This design was run with a modified .lib file in place of the original IHP SG13G2 PDK's. Gate delays, capacitances and power were changed (see the excerpt below), so these are not the results of the original IHP SG13G2. The PDK's .lef, .gds and wire RC files are unchanged.

`src/rtl/mem_ctrl_pkg.sv`:
```
// Shared types and sizing helpers for the memory request controller and its array.
package mem_ctrl_pkg;

  typedef enum logic [0:0] {
    ST_IDLE  = 1'b0,
    ST_CLEAR = 1'b1
  } state_e;

  localparam int RSP_DEPTH_DEF = 4;

  function automatic int aw_of(input int depth);
    return (depth > 1) ? $clog2(depth) : 1;
  endfunction

endpackage

```
`src/rtl/mem_rsp_fifo.sv`:
```
// Synchronous FIFO with occupancy count; a pop frees a slot for a push in the same cycle.
module mem_rsp_fifo #(
  parameter int WIDTH = 32,
  parameter int DEPTH = 4,
  localparam int PW = (DEPTH > 1) ? $clog2(DEPTH) : 1,
  localparam int CW = $clog2(DEPTH + 1)
) (
  input  logic             clk,
  input  logic             rstn,
  input  logic             push_i,
  input  logic [WIDTH-1:0] push_data_i,
  input  logic             pop_i,
  output logic [WIDTH-1:0] pop_data_o,
  output logic [CW-1:0]    count_o,
  output logic             empty_o
);

  logic [WIDTH-1:0] mem_q [DEPTH];
  logic [PW-1:0]    wptr_q, wptr_d;
  logic [PW-1:0]    rptr_q, rptr_d;
  logic [CW-1:0]    count_q, count_d;
  logic             full_s;
  logic             push_ok_s;
  logic             pop_ok_s;

  function automatic logic [PW-1:0] ptr_inc(input logic [PW-1:0] p);
    return (p == PW'(DEPTH - 1)) ? '0 : p + PW'(1);
  endfunction

  assign empty_o    = (count_q == '0);
  assign full_s     = (count_q == CW'(DEPTH));
  assign pop_ok_s   = pop_i & ~empty_o;
  assign push_ok_s  = push_i & (~full_s | pop_ok_s);
  assign pop_data_o = mem_q[rptr_q];
  assign count_o    = count_q;

  // pointer and occupancy next-state
  always_comb begin
    wptr_d  = wptr_q;
    rptr_d  = rptr_q;
    count_d = count_q;
    if (push_ok_s) begin
      wptr_d = ptr_inc(wptr_q);
    end else begin
      wptr_d = wptr_q;
    end
    if (pop_ok_s) begin
      rptr_d = ptr_inc(rptr_q);
    end else begin
      rptr_d = rptr_q;
    end
    if (push_ok_s && !pop_ok_s) begin
      count_d = count_q + CW'(1);
    end else if (pop_ok_s && !push_ok_s) begin
      count_d = count_q - CW'(1);
    end else begin
      count_d = count_q;
    end
  end

  // pointer and occupancy registers
  always_ff @(posedge clk or negedge rstn) begin
    if (!rstn) begin
      wptr_q  <= '0;
      rptr_q  <= '0;
      count_q <= '0;
    end else begin
      wptr_q  <= wptr_d;
      rptr_q  <= rptr_d;
      count_q <= count_d;
    end
  end

  // storage; cleared so the head reads as zero out of reset
  always_ff @(posedge clk or negedge rstn) begin
    if (!rstn) begin
      for (int i = 0; i < DEPTH; i++) begin
        mem_q[i] <= '0;
      end
    end else if (push_ok_s) begin
      mem_q[wptr_q] <= push_data_i;
    end
  end

endmodule

```
`src/rtl/mem_ctrl.sv`:
```
// Request-side controller for a single-port array: valid/ready requests, credit-gated
// reads into a response FIFO, and a zero-fill clear sequencer.
module mem_ctrl
  import mem_ctrl_pkg::*;
#(
  parameter int WIDTH     = 32,
  parameter int DEPTH     = 256,
  parameter int RSP_DEPTH = RSP_DEPTH_DEF,
  localparam int AW       = aw_of(DEPTH),
  localparam int FCW      = $clog2(RSP_DEPTH + 1)
) (
  input  logic             clk,
  input  logic             rstn,
  input  logic             req_valid,
  output logic             req_ready,
  input  logic             req_we,
  input  logic [AW-1:0]    req_addr,
  input  logic [WIDTH-1:0] req_wdata,
  output logic             rsp_valid,
  input  logic             rsp_ready,
  output logic [WIDTH-1:0] rsp_data,
  input  logic             clr_start,
  output logic             clr_busy,
  output logic             clr_done,
  output logic             mem_wr_en,
  output logic             mem_rd_en,
  output logic [AW-1:0]    mem_addr,
  output logic [WIDTH-1:0] mem_wdata,
  input  logic [WIDTH-1:0] mem_rdata
);

  localparam int KW = FCW + 1;

  state_e           state_q, state_d;
  logic [AW-1:0]    cnt_q, cnt_d;
  logic             rd_pending_q, rd_pending_d;
  logic             clr_done_q, clr_done_d;
  logic [FCW-1:0]   fifo_count_s;
  logic             rsp_empty_s;
  logic             credit_ok_s;
  logic             clr_last_s;
  logic             ready_s;
  logic             rd_acc_s;

  // A read in flight already owns a FIFO slot, so it counts against the credit.
  assign credit_ok_s = (KW'(fifo_count_s) + KW'(rd_pending_q)) < KW'(RSP_DEPTH);
  assign clr_last_s  = (state_q == ST_CLEAR) && (cnt_q == AW'(DEPTH - 1));
  assign rd_acc_s    = req_valid & ready_s & ~req_we;
  assign req_ready   = ready_s;
  assign rsp_valid   = ~rsp_empty_s;
  assign clr_done    = clr_done_q;

  // state register
  always_ff @(posedge clk or negedge rstn) begin
    if (!rstn) begin
      state_q <= ST_IDLE;
    end else begin
      state_q <= state_d;
    end
  end

  // next-state logic
  always_comb begin
    state_d = state_q;
    case (state_q)
      ST_IDLE: begin
        if (clr_start) begin
          state_d = ST_CLEAR;
        end else begin
          state_d = ST_IDLE;
        end
      end
      ST_CLEAR: begin
        if (clr_last_s) begin
          state_d = ST_IDLE;
        end else begin
          state_d = ST_CLEAR;
        end
      end
      default: state_d = ST_IDLE;
    endcase
  end

  // output logic: handshake and array-side drive
  always_comb begin
    ready_s   = 1'b0;
    clr_busy  = 1'b0;
    mem_wr_en = 1'b0;
    mem_rd_en = 1'b0;
    mem_addr  = '0;
    mem_wdata = '0;
    case (state_q)
      ST_IDLE: begin
        if (!clr_start) begin
          ready_s = req_we | credit_ok_s;
        end else begin
          ready_s = 1'b0;
        end
        if (req_valid && ready_s) begin
          mem_wr_en = req_we;
          mem_rd_en = ~req_we;
          mem_addr  = req_addr;
          mem_wdata = req_we ? req_wdata : '0;
        end else begin
          mem_wr_en = 1'b0;
          mem_rd_en = 1'b0;
        end
      end
      ST_CLEAR: begin
        clr_busy  = 1'b1;
        mem_wr_en = 1'b1;
        mem_addr  = cnt_q;
        mem_wdata = '0;
      end
      default: begin
        ready_s = 1'b0;
      end
    endcase
  end

  // clear counter, pending-read flag and done pulse next-state
  always_comb begin
    cnt_d        = cnt_q;
    rd_pending_d = rd_acc_s;
    clr_done_d   = clr_last_s;
    if ((state_q == ST_IDLE) && clr_start) begin
      cnt_d = '0;
    end else if (state_q == ST_CLEAR) begin
      cnt_d = cnt_q + AW'(1);
    end else begin
      cnt_d = cnt_q;
    end
  end

  // clear counter, pending-read flag and done pulse registers
  always_ff @(posedge clk or negedge rstn) begin
    if (!rstn) begin
      cnt_q        <= '0;
      rd_pending_q <= 1'b0;
      clr_done_q   <= 1'b0;
    end else begin
      cnt_q        <= cnt_d;
      rd_pending_q <= rd_pending_d;
      clr_done_q   <= clr_done_d;
    end
  end

  mem_rsp_fifo #(
    .WIDTH (WIDTH),
    .DEPTH (RSP_DEPTH)
  ) u_rsp_fifo (
    .clk         (clk),
    .rstn        (rstn),
    .push_i      (rd_pending_q),
    .push_data_i (mem_rdata),
    .pop_i       (rsp_ready),
    .pop_data_o  (rsp_data),
    .count_o     (fifo_count_s),
    .empty_o     (rsp_empty_s)
  );

endmodule

```
`config.mk`:
```
export PLATFORM = ihp-sg13g2
export DESIGN_NAME = mem_ctrl
export DESIGN_NICKNAME = d
export VERILOG_FILES = /design/src/rtl/mem_ctrl_pkg.sv /design/src/rtl/mem_rsp_fifo.sv /design/src/rtl/mem_ctrl.sv
export SDC_FILE = /design/constraint.sdc
export NUM_CORES = 1
export LEC_CHECK = 0
export BUFFER_PORTS_ARGS = -buffer_cell sg13g2_buf_2
export CORE_MARGIN = 25
export CORE_UTILIZATION = 55
export DETAILED_ROUTE_END_ITERATION = 12
export HOLD_SLACK_MARGIN = 0.05
export LIB_FILES = /design/modified/sg13g2_stdcell_typ_1p20V_25C.lib
export PLACE_DENSITY = 0.93
export SETUP_SLACK_MARGIN = 0.1
export SLEW_MARGIN = 10
export SYNTH_ARGS = -nofsm -noshare
export SYNTH_HDL_FRONTEND = slang
export SYNTH_SLANG_ARGS = --single-unit
```
`constraint.sdc`:
```
create_clock -name clk -period 2.5 [get_ports clk]
set_clock_uncertainty 0.1 [all_clocks]
set_input_delay 0.5 -clock clk [delete_from_list [all_inputs] [get_ports clk]]
set_output_delay 0.5 -clock clk [all_outputs]
set_load 0.01 [all_outputs]
```
`ihp-sg13g2_excerpts/config.mk`:
```
# Excerpt of ihp-sg13g2/config.mk
# The design's config.mk overrides what is set with ?=.
export DONT_USE_CELLS += \
sg13g2_lgcp_1 \
sg13g2_sighold \
sg13g2_slgcp_1 \
sg13g2_dfrbp_2
export CORE_MARGIN ?= 17.5
export PLACE_DENSITY ?= 0.65
export MIN_ROUTING_LAYER    ?= Metal2
export MAX_ROUTING_LAYER    ?= Metal5
```
`ihp-sg13g2_excerpts/tech.lef`:
```
# Excerpt of ihp-sg13g2/lef/sg13g2_tech.lef
LAYER Metal2
  TYPE ROUTING ;
  DIRECTION VERTICAL ;
  PITCH 0.48 ;
  WIDTH 0.20 ;
END Metal2
LAYER Metal3
  TYPE ROUTING ;
  DIRECTION HORIZONTAL ;
  PITCH 0.42 ;
  WIDTH 0.20 ;
END Metal3
LAYER Metal4
  TYPE ROUTING ;
  DIRECTION VERTICAL ;
  PITCH 0.48 ;
  WIDTH 0.20 ;
END Metal4
LAYER Metal5
  TYPE ROUTING ;
  DIRECTION HORIZONTAL ;
  PITCH 0.42 ;
  WIDTH 0.20 ;
END Metal5
# Excerpt of ihp-sg13g2/lef/sg13g2_stdcell.lef
SITE CoreSite
  CLASS CORE ;
  SIZE 0.48 BY 3.78 ;
END CoreSite
```
`ihp-sg13g2_excerpts/setRC.tcl`:
```
# Excerpt of ihp-sg13g2/setRC.tcl
# Resistance in kohm and capacitance in pF, per um of wire. Final timing uses extracted values instead.
set_layer_rc -layer Metal2 -resistance 2.53519E-03 -capacitance 1.69121E-04
set_layer_rc -layer Metal3 -resistance 1.54329E-03 -capacitance 1.82832E-04
set_layer_rc -layer Metal4 -resistance 6.31424E-04 -capacitance 1.66454E-04
set_layer_rc -layer Metal5 -resistance 6.84051E-04 -capacitance 8.57431E-05
set_wire_rc -signal -resistance 2.07259E-03 -capacitance 1.73072E-04
set_wire_rc -clock -resistance 2.48603E-03 -capacitance 1.44812E-04
```
`ihp-sg13g2_excerpts/modified/cells.lib`:
```
/* modified .lib (not the original values) */
/* An excerpt, not the whole library; the values are the modified ones that the flow read. It holds,
   for a selection of cell families, the type with the most instances after synthesis of run 1. It
   also covers part of the worst setup path after layout of run 1. Delay tables are given for some
   arcs of that path, cut to the rows and columns near its slews and loads. Where several tables fit
   an arc's edges, the slowest sets its delay; tables that set no delay on this path are left out.
   Further tables are examples, with their first few index points only. Everything else is left out.
   */
/* /design/modified/sg13g2_stdcell_typ_1p20V_25C.lib (modified) */
library (sg13g2_stdcell_typ_1p20V_25C) {
  delay_model : table_lookup;
  capacitive_load_unit (1,pf);
  leakage_power_unit : "1pW";
  time_unit : "1ns";
  voltage_unit : "1V";
  nom_voltage : 1.2;
  power_lut_template (POWER_7x7ds1) {
    variable_1 : input_transition_time;
    variable_2 : total_output_net_capacitance;
  }
  lu_table_template (TIMING_DELAY_7x7ds1) {
    variable_1 : input_net_transition;
    variable_2 : total_output_net_capacitance;
  }
  power_lut_template (passive_POWER_7x1ds1) {
    variable_1 : input_transition_time;
  }
  cell (sg13g2_a22oi_1) {
    area : 10.8486;
    cell_leakage_power : 173.581;
    pin (Y) {
      direction : "output";
      function : "!((A1*A2)+(B1*B2))";
      timing () {
        related_pin : "A1";
        timing_sense : negative_unate;
        timing_type : combinational;
        cell_rise (TIMING_DELAY_7x7ds1) {
          index_1 ("0.0186, 0.0966");
          index_2 ("0.001, 0.0234, 0.039");
          values ( \
            "0.043801, 0.150295, 0.22335", \
            "0.0664427, 0.177273, 0.25063" \
          );
        }
      }
    }
    pin (A1) {
      direction : "input";
      capacitance : 0.00273118;
    }
    pin (A2) {
      direction : "input";
      capacitance : 0.00272421;
    }
    pin (B1) {
      direction : "input";
      capacitance : 0.00267333;
    }
    pin (B2) {
      direction : "input";
      capacitance : 0.00265354;
    }
  }
  cell (sg13g2_and2_1) {
    area : 9.072;
    cell_leakage_power : 176.141;
    pin (X) {
      direction : "output";
      function : "(A*B)";
      timing () {
        related_pin : "A";
        timing_sense : positive_unate;
        timing_type : combinational;
        cell_rise (TIMING_DELAY_7x7ds1) {
          index_1 ("0.0186, 0.0966");
          index_2 ("0.001, 0.0234, 0.039");
          values ( \
            "0.078894, 0.160748, 0.212754", \
            "0.1172, 0.200212, 0.252128" \
          );
        }
      }
    }
    pin (A) {
      direction : "input";
      capacitance : 0.00170352;
    }
    pin (B) {
      direction : "input";
      capacitance : 0.0016992;
    }
  }
  cell (sg13g2_buf_1) {
    area : 7.2576;
    pin (X) {
      direction : "output";
      function : "A";
      timing () {
        related_pin : "A";
        timing_sense : positive_unate;
        timing_type : combinational;
        cell_rise (TIMING_DELAY_7x7ds1) {
          index_1 ("0.0966, 0.174, 0.3294");
          index_2 ("0.0234, 0.039, 0.0648, 0.108");
          values ( \
            "0.123859, 0.160086, 0.219693, 0.31957", \
            "0.141747, 0.177905, 0.237612, 0.337355", \
            "0.168244, 0.204334, 0.263772, 0.363398" \
          );
        }
      }
    }
    pin (A) {
      direction : "input";
      capacitance : 0.00162964;
    }
  }
  cell (sg13g2_buf_2) {
    area : 9.072;
    pin (X) {
      direction : "output";
      function : "A";
      timing () {
        related_pin : "A";
        timing_sense : positive_unate;
        timing_type : combinational;
        cell_fall (TIMING_DELAY_7x7ds1) {
          index_1 ("0.0186, 0.0966, 0.174");
          index_2 ("0.001, 0.0468");
          values ( \
            "0.0506696, 0.101731", \
            "0.0807828, 0.132924", \
            "0.100581, 0.154303" \
          );
        }
      }
    }
    pin (A) {
      direction : "input";
      capacitance : 0.00188587;
    }
  }
  cell (sg13g2_buf_8) {
    area : 23.5872;
    cell_leakage_power : 540.298;
    pin (X) {
      direction : "output";
      function : "A";
      internal_power () {
        related_pin : "A";
        rise_power (POWER_7x7ds1) {
          index_1 ("0.0186, 0.0966, 0.174");
          index_2 ("0.001, 0.1872, 0.312");
          values ( \
            "0.0346916, 0.0386593, 0.03886", \
            "0.0340083, 0.0367537, 0.037703", \
            "0.0344353, 0.0361791, 0.0363959" \
          );
        }
      }
    }
    pin (A) {
      direction : "input";
      capacitance : 0.00616736;
    }
  }
  cell (sg13g2_dfrbpq_1) {
    area : 48.9888;
    cell_leakage_power : 847.457;
    pin (Q) {
      direction : "output";
      function : "IQ";
      timing () {
        related_pin : "CLK";
        timing_sense : non_unate;
        timing_type : rising_edge;
        cell_rise (TIMING_DELAY_7x7ds1) {
          index_1 ("0.0186, 0.0966");
          index_2 ("0.039, 0.0648, 0.108");
          values ( \
            "0.243682, 0.309803, 0.419781", \
            "0.278883, 0.344674, 0.454726" \
          );
        }
      }
    }
    pin (CLK) {
      direction : "input";
      capacitance : 0.00221574;
      internal_power () {
        rise_power (passive_POWER_7x1ds1) {
          index_1 ("0.0186, 0.0966, 0.174");
          values ( \
            "0.0154655, 0.0149247, 0.0149617" \
          );
        }
      }
    }
    pin (D) {
      direction : "input";
      capacitance : 0.0011357;
    }
    pin (RESET_B) {
      direction : "input";
      capacitance : 0.00406933;
    }
    ff (IQ,IQN) {
      clear : "RESET_B'";
      clocked_on : "CLK";
      next_state : "D";
    }
  }
  cell (sg13g2_inv_1) {
    area : 5.4432;
    cell_leakage_power : 76.2339;
    pin (Y) {
      direction : "output";
      function : "!(A)";
      timing () {
        related_pin : "A";
        timing_sense : negative_unate;
        timing_type : combinational;
        cell_rise (TIMING_DELAY_7x7ds1) {
          index_1 ("0.0186, 0.0966, 0.174");
          index_2 ("0.001, 0.0234");
          values ( \
            "0.0137783, 0.0568809", \
            "0.0266884, 0.0853439", \
            "0.0331377, 0.10789" \
          );
        }
      }
    }
    pin (A) {
      direction : "input";
      capacitance : 0.00189252;
    }
  }
  cell (sg13g2_mux2_1) {
    area : 18.144;
    cell_leakage_power : 263.583;
    pin (X) {
      direction : "output";
      function : "(!S*A0)+(S*A1)";
      internal_power () {
        related_pin : "S";
        rise_power (POWER_7x7ds1) {
          index_1 ("0.0186, 0.0966");
          index_2 ("0.001, 0.0234, 0.039");
          values ( \
            "0.00789679, 0.00822791, 0.00825184", \
            "0.00781732, 0.00813166, 0.00818246" \
          );
        }
      }
    }
    pin (A0) {
      direction : "input";
      capacitance : 0.00191858;
    }
    pin (A1) {
      direction : "input";
      capacitance : 0.00199038;
    }
    pin (S) {
      direction : "input";
      capacitance : 0.00348471;
    }
  }
  cell (sg13g2_mux4_1) {
    area : 38.1024;
    pin (X) {
      direction : "output";
      function : "(A0*(!S0*!S1))+(A1*(S0*!S1))+(A2*(!S0*S1))+(A3*(S0*S1))";
      timing () {
        related_pin : "S0";
        timing_sense : negative_unate;
        timing_type : combinational;
        when : "(A2 * !A3 * S1)";
        cell_fall (TIMING_DELAY_7x7ds1) {
          index_1 ("0.174, 0.3294, 0.6408");
          index_2 ("0.001, 0.0234, 0.039");
          values ( \
            "0.254491, 0.333592, 0.37269", \
            "0.290911, 0.369825, 0.408764", \
            "0.345322, 0.424498, 0.463308" \
          );
        }
      }
    }
    pin (A0) {
      direction : "input";
      capacitance : 0.00191986;
    }
    pin (A1) {
      direction : "input";
      capacitance : 0.00190422;
    }
    pin (A2) {
      direction : "input";
      capacitance : 0.00191892;
    }
    pin (A3) {
      direction : "input";
      capacitance : 0.00196154;
    }
    pin (S0) {
      direction : "input";
      capacitance : 0.00569166;
    }
    pin (S1) {
      direction : "input";
      capacitance : 0.00346245;
    }
  }
  cell (sg13g2_nand3_1) {
    area : 9.072;
    cell_leakage_power : 139.496;
    pin (Y) {
      direction : "output";
      function : "!(A*B*C)";
      timing () {
        related_pin : "A";
        timing_sense : negative_unate;
        timing_type : combinational;
        cell_rise (TIMING_DELAY_7x7ds1) {
          index_1 ("0.0186, 0.0966, 0.174");
          index_2 ("0.001, 0.0234");
          values ( \
            "0.0251062, 0.0875995", \
            "0.0483083, 0.129721", \
            "0.0598216, 0.163193" \
          );
        }
      }
    }
    pin (A) {
      direction : "input";
      capacitance : 0.00270698;
    }
    pin (B) {
      direction : "input";
      capacitance : 0.00282892;
    }
    pin (C) {
      direction : "input";
      capacitance : 0.00280042;
    }
  }
  cell (sg13g2_nor2_1) {
    area : 7.2576;
    cell_leakage_power : 103.654;
    pin (Y) {
      direction : "output";
      function : "!(A+B)";
      timing () {
        related_pin : "A";
        timing_sense : negative_unate;
        timing_type : combinational;
        cell_rise (TIMING_DELAY_7x7ds1) {
          index_1 ("0.0186, 0.0966");
          index_2 ("0.001, 0.0234, 0.039");
          values ( \
            "0.050757, 0.20923, 0.317862", \
            "0.0793888, 0.246888, 0.355886" \
          );
        }
      }
    }
    pin (A) {
      direction : "input";
      capacitance : 0.00246295;
    }
    pin (B) {
      direction : "input";
      capacitance : 0.00236444;
    }
  }
  cell (sg13g2_o21ai_1) {
    area : 9.072;
    cell_leakage_power : 122.841;
    pin (Y) {
      direction : "output";
      function : "!((A1+A2)*B1)";
      timing () {
        related_pin : "A1";
        timing_sense : negative_unate;
        timing_type : combinational;
        cell_rise (TIMING_DELAY_7x7ds1) {
          index_1 ("0.0186, 0.0966, 0.174");
          index_2 ("0.001, 0.0234, 0.039");
          values ( \
            "0.0481259, 0.161011, 0.238308", \
            "0.0686508, 0.184343, 0.261844", \
            "0.0819965, 0.204311, 0.282095" \
          );
        }
      }
    }
    pin (A1) {
      direction : "input";
      capacitance : 0.00286582;
    }
    pin (A2) {
      direction : "input";
      capacitance : 0.00283951;
    }
    pin (B1) {
      direction : "input";
      capacitance : 0.00272819;
    }
  }
  cell (sg13g2_or2_1) {
    area : 9.072;
    cell_leakage_power : 120.64;
    pin (X) {
      direction : "output";
      function : "(A+B)";
      timing () {
        related_pin : "A";
        timing_sense : positive_unate;
        timing_type : combinational;
        cell_rise (TIMING_DELAY_7x7ds1) {
          index_1 ("0.0186, 0.0966, 0.174");
          index_2 ("0.001, 0.0234, 0.039");
          values ( \
            "0.05073, 0.110107, 0.149197", \
            "0.0841774, 0.144025, 0.183163", \
            "0.105747, 0.166378, 0.205478" \
          );
        }
      }
    }
    pin (A) {
      direction : "input";
      capacitance : 0.00162938;
    }
    pin (B) {
      direction : "input";
      capacitance : 0.0015161;
    }
  }
  cell (sg13g2_xnor2_1) {
    area : 14.5152;
    cell_leakage_power : 315.523;
    pin (Y) {
      direction : "output";
      function : "!(A^B)";
      timing () {
        related_pin : "A";
        timing_sense : non_unate;
        timing_type : combinational;
        cell_rise (TIMING_DELAY_7x7ds1) {
          index_1 ("0.0186, 0.0966, 0.174");
          index_2 ("0.001, 0.0234, 0.039");
          values ( \
            "0.0446048, 0.15286, 0.226605", \
            "0.067189, 0.179238, 0.253281", \
            "0.0812187, 0.202021, 0.276703" \
          );
        }
      }
    }
    pin (A) {
      direction : "input";
      capacitance : 0.00399147;
    }
    pin (B) {
      direction : "input";
      capacitance : 0.0036127;
    }
  }
}
```
# results with the modified .lib
# Cells and area after synthesis of run 1, for the excerpt's cell types
[synth_cell_usage]
columns = ["cell_type", "count", "total_area_um2"]
rows = [
  ["dfrbpq_1", 146, 7152.4],
  ["mux2_1", 130, 2358.7],
  ["and2_1", 37, 335.7],
  ["mux4_1", 32, 1219.3],
  ["buf_8", 20, 471.7],
  ["inv_1", 17, 92.5],
  ["nand3_1", 14, 127.0],
  ["o21ai_1", 14, 127.0],
  ["buf_1", 10, 72.6],
  ["nor2_1", 8, 58.1],
  ["buf_2", 5, 45.4],
  ["xnor2_1", 4, 58.1],
  ["a22oi_1", 4, 43.4],
  ["or2_1", 2, 18.1],
  ["other types (16)", 47, 549.8],
  ["total", 490, 12729.7],
]

# Slew, load and delay along the final worst setup path of run 1
# Loads are pin plus wire capacitance. Wire resistance can move a delay away from a plain table lookup.
[layout_launch]
kind = "flip-flop to output port"
launch_clock_arrival_ns = 0.2547
[layout_arcs]
columns = ["cell_type", "pins", "edges", "input_wire_delay_ns", "input_transition_ns", "fanout", "load_pF", "arc_delay_ns", "t_out_ns"]
rows = [
  ["dfrbpq_1", "CLK to Q", "rise to rise", 0.0000, 0.0190, 7, 0.0586, 0.2933, 0.5481],
  ["buf_1", "A to X", "rise to rise", 0.0002, 0.2224, 5, 0.0333, 0.1726, 0.7209],
  ["buf_1", "A to X", "rise to rise", 0.0006, 0.1180, 8, 0.0788, 0.2562, 0.9778],
  ["mux4_1", "S0 to X", "rise to fall", 0.0006, 0.2686, 1, 0.0107, 0.3107, 1.2891],
  ["buf_2", "A to X", "fall to fall", 0.0002, 0.0629, 1, 0.0145, 0.0828, 1.3721],
]
[layout_capture]
t_arrival_ns = 1.3724
required_time_ns = 1.9000
setup_slack_ns = 0.5276

# results with the modified .lib
==> results of run 1 <==
[cell usage after synthesis (7+ instances only)]
| master | count |
|---|---|
| dfrbpq_1 | 146 |
| mux2_1 | 130 |
| and2_1 | 37 |
| mux4_1 | 32 |
| buf_8 | 20 |
| inv_1 | 17 |
| nand3_1 | 14 |
| o21ai_1 | 14 |
| buf_1 | 10 |
| nand2_1 | 8 |
| nor2_1 | 8 |
| buf_4 | 7 |
[worst min path at each step]
stage	end	cells past startpoint	slack, ns	start
floorplan	u_rsp_fifo.wptr_q[0]$_DFFE_PN0P_	1	0.13	u_rsp_fifo.wptr_q[0]$_DFFE_PN0P_
global route	u_rsp_fifo.wptr_q[0]$_DFFE_PN0P_	1	0.17	u_rsp_fifo.wptr_q[0]$_DFFE_PN0P_
finish	u_rsp_fifo.wptr_q[0]$_DFFE_PN0P_	1	0.15	u_rsp_fifo.wptr_q[0]$_DFFE_PN0P_
global placement	u_rsp_fifo.wptr_q[0]$_DFFE_PN0P_	1	0.14	u_rsp_fifo.wptr_q[0]$_DFFE_PN0P_
CTS	u_rsp_fifo.wptr_q[0]$_DFFE_PN0P_	1	0.15	u_rsp_fifo.wptr_q[0]$_DFFE_PN0P_
detailed placement	u_rsp_fifo.wptr_q[0]$_DFFE_PN0P_	1	0.14	u_rsp_fifo.wptr_q[0]$_DFFE_PN0P_
[logic make-up after synthesis]
group                     synth area share [%]
xor gates and xnor gates                 0.798
AOI/OAI and AO/OA                         1.92
muxes                                     28.1
DFF                                       56.2
and+or+nand+nor                           6.47
buffers and inverters                     6.51
[worst max-delay path: stages (launching register included)]
cell and delay, ns:
dfrbpq_1 0.29, buf_1 0.17, buf_1 0.26, mux4_1 0.31
buf_2 0.08
[layer usage]
layer	track usage (%)	share of wire (%)
Metal2	21.1	54
Metal3	13.4	45
Metal4	0.0847	1.9
Metal5	0	0
[metrics by stage]
step | total power (W) | setup WS, ns | std cells | cell area, um2
2_1_floorplan | 0.00544 | 0.864 | 490 | 12700
3_3_place_gp | 0.00563 | 0.642 | 669 | 13900
3_5_place_dp | 0.00566 | 0.570 | 669 | 13900
4_1_cts | 0.00830 | 0.493 | 732 | 15600
5_1_grt | 0.00847 | 0.413 | 732 | 15600
6_report | 0.00828 | 0.528 | 732 | 15600
[cell type report]
| type | instances | area [um2] | area share (%) |
|---|---|---|---|
| clock buffer | 63 | 1710 | 10.9 |
| multi-input combinational | 284 | 4750 | 30.4 |
| timing repair buffer | 222 | 1900 | 12.2 |
| sequential | 146 | 7150 | 45.9 |
| inverter | 17 | 92.5 | 0.593 |
[flip-flops by register name, summed over array words and instances, names as in the netlist]
register            count
clr_done                1
cnt_q                   8
rd_pending_q            1
state_q                 1
u_rsp_fifo.count_o      3
u_rsp_fifo.mem_q      128
u_rsp_fifo.rptr_q       2
u_rsp_fifo.wptr_q       2
[power groups by stage]
stage,sequential (W),combinational (W),clock (W)
6_report,0.00469,0.000936,0.00265
5_1_grt,0.00470,0.000992,0.00277
4_1_cts,0.00470,0.000942,0.00267
3_5_place_dp,0.00472,0.000940,0
3_3_place_gp,0.00472,0.000913,0
2_1_floorplan,0.00467,0.000776,0
==> impl_metrics.ini, run 1 <==
[detailed_routing]
drt_first_pass_iters = 4
vias_per_cell = 6.57
wl_per_cell_um = 35.8
drt_iter0_drc = 268
drt-total-wl_um = 26200
route.metal3.wl_um = 11700
wl_metal2_um = 14000
ant_nets = 0
wl_metal4_um = 502
route.detailed.drc = 0
vias = 4810

[power]
switching_share_pct = 12.9
leakage_nw = 846
p_sw_w = 0.00107
p_seq_share_pct = 56.7
clock_power_share_pct = 32.0
p_int_w = 0.00721
peakVddDrop_v = 0.00659
power_density_nw_per_um2 = 531
p_comb_share_pct = 11.3

[synth]
synth_area_leader_cell = dfrbpq_1
netlist_area_um2 = 12700
synth_flop_cell = dfrbpq_1
synth_area_leaders = dfrbpq_1 (56%), mux2_1 (19%), mux4_1 (9.6%)
synthCells = 490
synth_top_area_share_pct = 56.2
ys_ff_latch = 146
yosysSeqAreaShare_pct = 56.2
synth.distinct_cells = 30
avgSynthCellArea_um2 = 26.0
synth_warnings = 1
syn_nets = 568

[setup_path]
cp-startpoint = u_rsp_fifo.rptr_q[0]$_DFFE_PN0P_
start_kind = flip-flop
crit_path_max_fanout = 8
path_class = flip-flop to output port
arrival_ns = 1.37
crit_path_end_kind = output port
crit_path_end = rsp_data[27]
regToRegSetupSlack_ns = 0.92
reg2reg_depth = 5
rr_endpoint = u_rsp_fifo.mem_q[20]$_DFFE_PN0P_
critPathRequiredTime_ns = 1.90
r2r_start = u_rsp_fifo.count_o[0]$_DFFE_PN0P_

[grt]
grt_pass1_wl_um = 39600
groute.usage.overall_pct = 8.44
grt_pass1_vias = 5192
overflow = 0
grt_max_degree = 17
antenna_found_initial = 0

[floorplan]
core_um2 = 22400
pin_count = 156
start_util_pct = 56.9
rows = 39
die_area_um2 = 40900
die_h_um = 202
die_w_um = 202
taps = 0

[placed_design]
dp_hpwl_um = 19900
io_buffers = 155
gp_congestion = 0.589

[cts]
cts_buffers = 49
holdBufCountCts = 0
postCtsSetupBuffers = 0
clk_latency_ns = 0.26
cts_root_buf = buf_8
cts_max_level = 5
clockBufferDepth = 3
tritoncts = built
clk_pin_slew_ns = 0.02
clock-sinks = 146
cts_resized = 0

[timing]
tightest_slew_ns = 0.678
drv_slew = 0
setup-violations-final = 0
fin_setup_tns_ns = 0
max_slew_margin_pct = 73.0
fin_crit_ns = 1.97
finalHoldViolations = 0
drv_fanout = 1
rsz0062_at_grt = false
max_freq_mhz = 507
hold_ws_ns = 0.149
finalCritPeriodShare_pct = 78.9

[finish]
final_common_cell = buf_2
drive_gt1_share_pct = 30.5
area_growth_pct = 22.5
fin_util_pct = 69.8
nNetsFinal = 798
mostFrequentLayoutCells = buf_2 (158), dfrbpq_1 (146), mux2_1 (130), buf_1 (64), and2_1 (37)
n_antenna_cell = 0
fillCellCount = 849

[run]
maxCapViolCount = 0

[min_path]
hold_path.class = flip-flop to flip-flop

[run_status]
status = finished, violations left
violations = fanout limit
Note: power is estimated with default switching activity, not from simulation.
==> run 2: changes to the inputs <==
--- a/config.mk
+++ b/config.mk
@@ -5,13 +5,14 @@
 export SDC_FILE = /design/constraint.sdc
 export NUM_CORES = 1
 export LEC_CHECK = 0
+export ABC_AREA = 1
 export BUFFER_PORTS_ARGS = -buffer_cell sg13g2_buf_2
 export CORE_MARGIN = 25
-export CORE_UTILIZATION = 55
+export CORE_UTILIZATION = 50
 export DETAILED_ROUTE_END_ITERATION = 12
 export HOLD_SLACK_MARGIN = 0.05
 export LIB_FILES = /design/modified/sg13g2_stdcell_typ_1p20V_25C.lib
-export PLACE_DENSITY = 0.93
+export PLACE_DENSITY = 0.89
 export SETUP_SLACK_MARGIN = 0.1
 export SLEW_MARGIN = 10
 export SYNTH_ARGS = -nofsm -noshare
==> constraint.sdc (replaced) <==
create_clock -name clk -period 1.8 [get_ports clk]
set_clock_uncertainty 0.1 [all_clocks]
set_input_delay 0.36 -clock clk [delete_from_list [all_inputs] [get_ports clk]]
set_output_delay 0.36 -clock clk [all_outputs]
set_load 0.01 [all_outputs]
# results with the modified .lib
==> impl_metrics.ini, run 2 <==
[synth]
ys_ff_latch = 146
synth_most_common_cell = o21ai_1
netlist_area_um2 = 13300
synth_top_area_share_pct = 53.8
yosys.area_share.simple_pct = 18.1
synth_warnings = 1
synthTopCellsByCount = o21ai_1 (148), dfrbpq_1 (146), nand2_1 (103)
synth.distinct_cells = 25
synth_area_leader_cell = dfrbpq_1
synth_flop_cell = dfrbpq_1
yosys.area_share.xor_xnor_pct = 0.655
yosysSeqAreaShare_pct = 53.8
avgSynthCellArea_um2 = 16.6
synth_comb_area_leader = simple AND/OR/NAND/NOR gates
syn_nets = 878
synth_compound_area_share_pct = 17.6
synth.mux.area_fraction_pct = 0
synth_area_leaders = dfrbpq_1 (54%), o21ai_1 (10%), nand2_1 (5.6%)
synthCells = 800

[floorplan]
die_area_um2 = 45400
core_um2 = 25800
taps = 0
die_h_um = 213
rows = 42
pin_count = 156
start_util_pct = 51.6
die_w_um = 213

[power]
leakage_nw = 1090
power_density_nw_per_um2 = 762
peakVddDrop_v = 0.00884

[setup_path]
start_kind = flip-flop
cp-startpoint = u_rsp_fifo.rptr_q[1]$_DFFE_PN0P_
crit_path_end_kind = output port
critPathRequiredTime_ns = 1.34
rr_endpoint = u_rsp_fifo.mem_q[105]$_DFFE_PN0P_
arrival_ns = 1.12
crit_path_max_fanout = 8
regToRegSetupSlack_ns = 0.51
r2r_start = u_rsp_fifo.count_o[0]$_DFFE_PN0P_
path_class = flip-flop to output port
reg2reg_depth = 10

[run]
maxCapViolCount = 0

[detailed_routing]
wl_per_cell_um = 26.4
vias_per_cell = 5.90
route.detailed.drc = 0
drt-total-wl_um = 28100
ant_nets = 0
drt_iter0_drc = 263
vias = 6293
drt_first_pass_iters = 4

[cts]
clk_latency_ns = 0.26
cts_max_level = 5
holdBufCountCts = 0
clockBufferDepth = 3
cts_root_buf = buf_8
postCtsSetupBuffers = 0
tritoncts = built
cts_buffers = 49
clk_pin_slew_ns = 0.02
clock-sinks = 146

[grt]
overflow = 0
groute.usage.overall_pct = 8.26
grt_pass1_vias = 6445
antenna_found_initial = 0
grt_pass1_wl_um = 43600
grt_max_degree = 17

[timing]
rsz0062_at_grt = false
finalCritPeriodShare_pct = 87.9
finalHoldViolations = 0
tightest_slew_ns = 0.266
drv_fanout = 1
setup-violations-final = 0
max_freq_mhz = 632
fin_setup_tns_ns = 0
fin_crit_ns = 1.58
drv_slew = 0
max_slew_margin_pct = 89.4
hold_ws_ns = 0.148

[finish]
drive_gt1_share_pct = 27.1
nNetsFinal = 1132
area_growth_pct = 22.3
stdcell_count = 1066
n_antenna_cell = 0
top_register = u_rsp_fifo.mem_q
largest_register_ffs = 128
fillCellCount = 1259
final_common_cell = buf_2
mostFrequentLayoutCells = buf_2 (161), o21ai_1 (148), dfrbpq_1 (146), nand2_1 (103), buf_1 (98)

[min_path]
holdPathStages = 4
min_to = rd_pending_q$_DFF_PN0_
hp-start = req_we
hold_path.class = input pin to flip-flop

[placed_design]
dp_hpwl_um = 21500
io_buffers = 155
gp_congestion = 0.543
dp_cells = 1003

[run_status]
status = finished, violations left
violations = fanout limit
==> run 2: changes by cell type after synthesis, moves of 27 or more <==
cell,before,now
and2_1,37,0
mux4_1,32,0
nand2_1,8,103
nand2_2,0,58
a22oi_1,4,32
a21oi_1,2,70
nor2b_1,5,32
o21ai_1,14,148
inv_1,17,63
mux2_1,130,0
nand2b_1,5,68
==> run 2: how the worst max path moves through the flow <==
stage / cells past startpoint / to / slack, ns
floorplan: 6 / mem_addr[7] / 0.58
global placement: 11 / u_rsp_fifo.mem_q[119]$_DFFE_PN0P_ / 0.34
detailed placement: 11 / u_rsp_fifo.mem_q[119]$_DFFE_PN0P_ / 0.30
CTS: 6 / rsp_data[21] / 0.14
global route: 6 / rsp_data[31] / 0.12
finish: 6 / rsp_data[31] / 0.22
==> run 2: kinds of logic (layout without fill, tap and decap cells) <==
logic type,after synthesis,after routing
xor+xnor,6,6
simple gates,273,273
compound gates,251,251
buf+inv,124,390
flops,146,146
==> run 2: what timing repair did <==
item,in CTS,in global routing
setup endpoints to repair,0,11
gates resized for setup,0,2
hold endpoints to repair,0,0
==> run 2: worst max-delay path, cell delays in order, from the launching register on <==
cell,delay [ns]
dfrbpq_1,0.20
buf_1,0.15
buf_1,0.16
buf_2,0.14
a21oi_1,0.04
a22oi_1,0.08
buf_2,0.09
==> run 2: cell type report <==
type                    instances  area (um2)  area share [%]
repair buffers                259        2170            13.4
flip-flops and latches        146        7150            44.0
inverters                      68         397            2.44
clock buffers                  63        1710            10.5
multi-input cells             530        4830            29.7
==> run 2: report_power, final <==
part / total, W / internal, W / switching [W]
clock: 0.00367 / 0.00272 / 0.000947
combinational: 0.00207 / 0.000988 / 0.00108
sequential: 0.00665 / 0.00655 / 0.000105
==> run 2: layer usage <==
layer	global-route usage, %	wire, um	share of wire, %	up-vias
Metal2	21.7	16300	58	2908
Metal5	0	0	0	-
Metal1	-	-	-	3285
Metal3	12.3	11300	40	100
Metal4	0.0291	541	1.9	0
==> run 2: through the flow <==
| step | setup slack [ns] | cell area, um2 | power [W] | util (%) |
|---|---|---|---|---|
| final | 0.218 | 16300 | 0.0124 | 63.1 |
| after detailed placement | 0.296 | 14500 | 0.00876 | 56.5 |
| after global routing | 0.121 | 16300 | 0.0128 | 63.1 |
| after CTS | 0.143 | 16300 | 0.0124 | 63.1 |
| after floorplan | 0.584 | 13300 | 0.00795 | - |
| after global placement | 0.338 | 14500 | 0.00872 | 56.5 |
==> run 3: changes to the inputs <==
--- a/config.mk
+++ b/config.mk
@@ -7,8 +7,10 @@
 export LEC_CHECK = 0
 export ABC_AREA = 1
 export BUFFER_PORTS_ARGS = -buffer_cell sg13g2_buf_2
+export CORE_ASPECT_RATIO = 0.5
 export CORE_MARGIN = 25
 export CORE_UTILIZATION = 50
+export CTS_BUF_LIST = sg13g2_buf_16
 export DETAILED_ROUTE_END_ITERATION = 12
 export HOLD_SLACK_MARGIN = 0.05
 export LIB_FILES = /design/modified/sg13g2_stdcell_typ_1p20V_25C.lib
# results with the modified .lib
==> impl_metrics.ini, run 3 (synthesis results as in run 2) <==
[timing]
finalCritPeriodShare_pct = 88.1
drv_slew = 0
tightest_slew_ns = 0.225
fin_setup_tns_ns = 0
rsz0062_at_grt = false
drv_fanout = 1
hold_ws_ns = 0.151
setup-violations-final = 0
max_freq_mhz = 631
worst_slack_ns = 0.215
finalHoldViolations = 0
max_slew_margin_pct = 91.0
fin_crit_ns = 1.59

[setup_path]
critical_path.max_stage_delay_ns = 0.21
worst-path-stages = 6
cp_top_family = buffers and inverters
crit_path_end_kind = output port
cpMostUsedCell = buf_1
crit_path_end = rsp_data[6]
cp_cell_sequence = inv_1 > buf_1 > buf_1 > a21oi_1 > a22oi_1 > buf_2
rr_endpoint = u_rsp_fifo.mem_q[20]$_DFFE_PN0P_
reg2reg_depth = 10
arrival_ns = 1.13
cp_slowest_cell = dfrbpq_2
critPathRequiredTime_ns = 1.34
path_class = flip-flop to output port
cp.buffers_inverters = 4
cp-startpoint = u_rsp_fifo.rptr_q[1]$_DFFE_PN0P_
start_kind = flip-flop
r2r_start = u_rsp_fifo.count_o[0]$_DFFE_PN0P_
crit_path_max_fanout = 8
regToRegSetupSlack_ns = 0.50

[detailed_routing]
route.detailed.drc = 0
wl_per_cell_um = 32.8
vias = 7348
drt_iter0_drc = 1063
vias_per_cell = 6.84
drt-total-wl_um = 35200
ant_nets = 0
drt_first_pass_iters = 5

[placed_design]
dp_slack_ns = 0.241
postPlaceCellArea_um2 = 14600
dp_hpwl_um = 22000
io_buffers = 155
gp_congestion = 0.611
dp_cells = 1011

[floorplan]
die_area_um2 = 46400
core_um2 = 26100
die_w_um = 281
start_util_pct = 51.0
pin_count = 156
rows = 30
die_h_um = 165
taps = 0

[grt]
grt_max_degree = 17
antenna_found_initial = 0
grt_pass1_wl_um = 53600
groute.usage.overall_pct = 10.1
overflow = 0
grt_pass1_vias = 7251

[cts]
clk_latency_ns = 0.21
clock-sinks = 146
clk_pin_slew_ns = 0.02
postCtsSetupBuffers = 0
cts_root_buf = buf_16
cts_buffers = 49
holdBufCountCts = 0
clockBufferDepth = 3
tritoncts = built
cts_max_level = 5

[finish]
drive_gt1_share_pct = 25.7
area_growth_pct = 27.2
mostFrequentLayoutCells = buf_2 (160), o21ai_1 (148), dfrbpq_1 (144), buf_1 (107), nand2_1 (103)
multi_input_area_um2 = 4830
largest_register_ffs = 128
fillCellCount = 1081
final_common_cell = buf_2
n_antenna_cell = 0
regArea_um2 = 7160
nNetsFinal = 1140
stdcell_count = 1074
top_register = u_rsp_fifo.mem_q
stdcell_area_um2 = 16900

[min_path]
hold_path.class = flip-flop to flip-flop
hp-start = u_rsp_fifo.mem_q[14]$_DFFE_PN0P_

[power]
peakVddDrop_v = 0.0114
power_density_nw_per_um2 = 817
leakage_nw = 1120

[run]
maxCapViolCount = 0

[run_status]
status = finished, violations left
violations = fanout limit
## run 3: worst min-delay path by stage
stage	slack [ns]	cells past startpoint	to
2_1_floorplan	0.13	2	u_rsp_fifo.mem_q[69]$_DFFE_PN0P_
4_1_cts	0.15	2	u_rsp_fifo.mem_q[29]$_DFFE_PN0P_
3_5_place_dp	0.15	2	u_rsp_fifo.mem_q[0]$_DFFE_PN0P_
6_report	0.15	2	u_rsp_fifo.mem_q[14]$_DFFE_PN0P_
5_1_grt	0.16	2	u_rsp_fifo.mem_q[46]$_DFFE_PN0P_
3_3_place_gp	0.14	2	u_rsp_fifo.mem_q[30]$_DFFE_PN0P_
## run 3: final cells by class
class | instances | area share [%]
clock buffers | 49 | 13.1
inverters | 68 | 2.35
repair buffers | 267 | 13.2
clock inverters | 14 | 0.451
multi-input cells | 530 | 28.6
flip-flops and latches | 146 | 42.3
## run 3: routing by layer
metal   global-route usage, %  wire, um
Metal2                   27.2     17700
Metal3                   13.7     13500
Metal4                   1.13      4020
Metal5                      0        48
## run 3: tightest hold or removal path: cells and delay by family (launching register included)
family	cells	cell delay, ns
AOI/OAI and AO/OA	1	0.03
and+or+nand+nor	1	0.04
DFF	1	0.16
## run 3: power breakdown
part           switching (W)  total (W)  internal (W)
clock                0.00118    0.00492       0.00374
sequential          0.000133    0.00669       0.00656
combinational        0.00121    0.00220      0.000991
## run 3: metrics by stage
stage	total power, W	util (%)
after global placement	0.00870	56.0
after global routing	0.0142	64.9
after detailed placement	0.00878	56.0
after CTS	0.0138	64.8
final	0.0138	64.9
after floorplan	0.00795	-
## run 3: what timing repair did
item                                    4_1_cts  5_1_grt
gates resized for setup                       0        3
endpoints found under the setup margin        0        4
hold endpoints to repair                      0        0
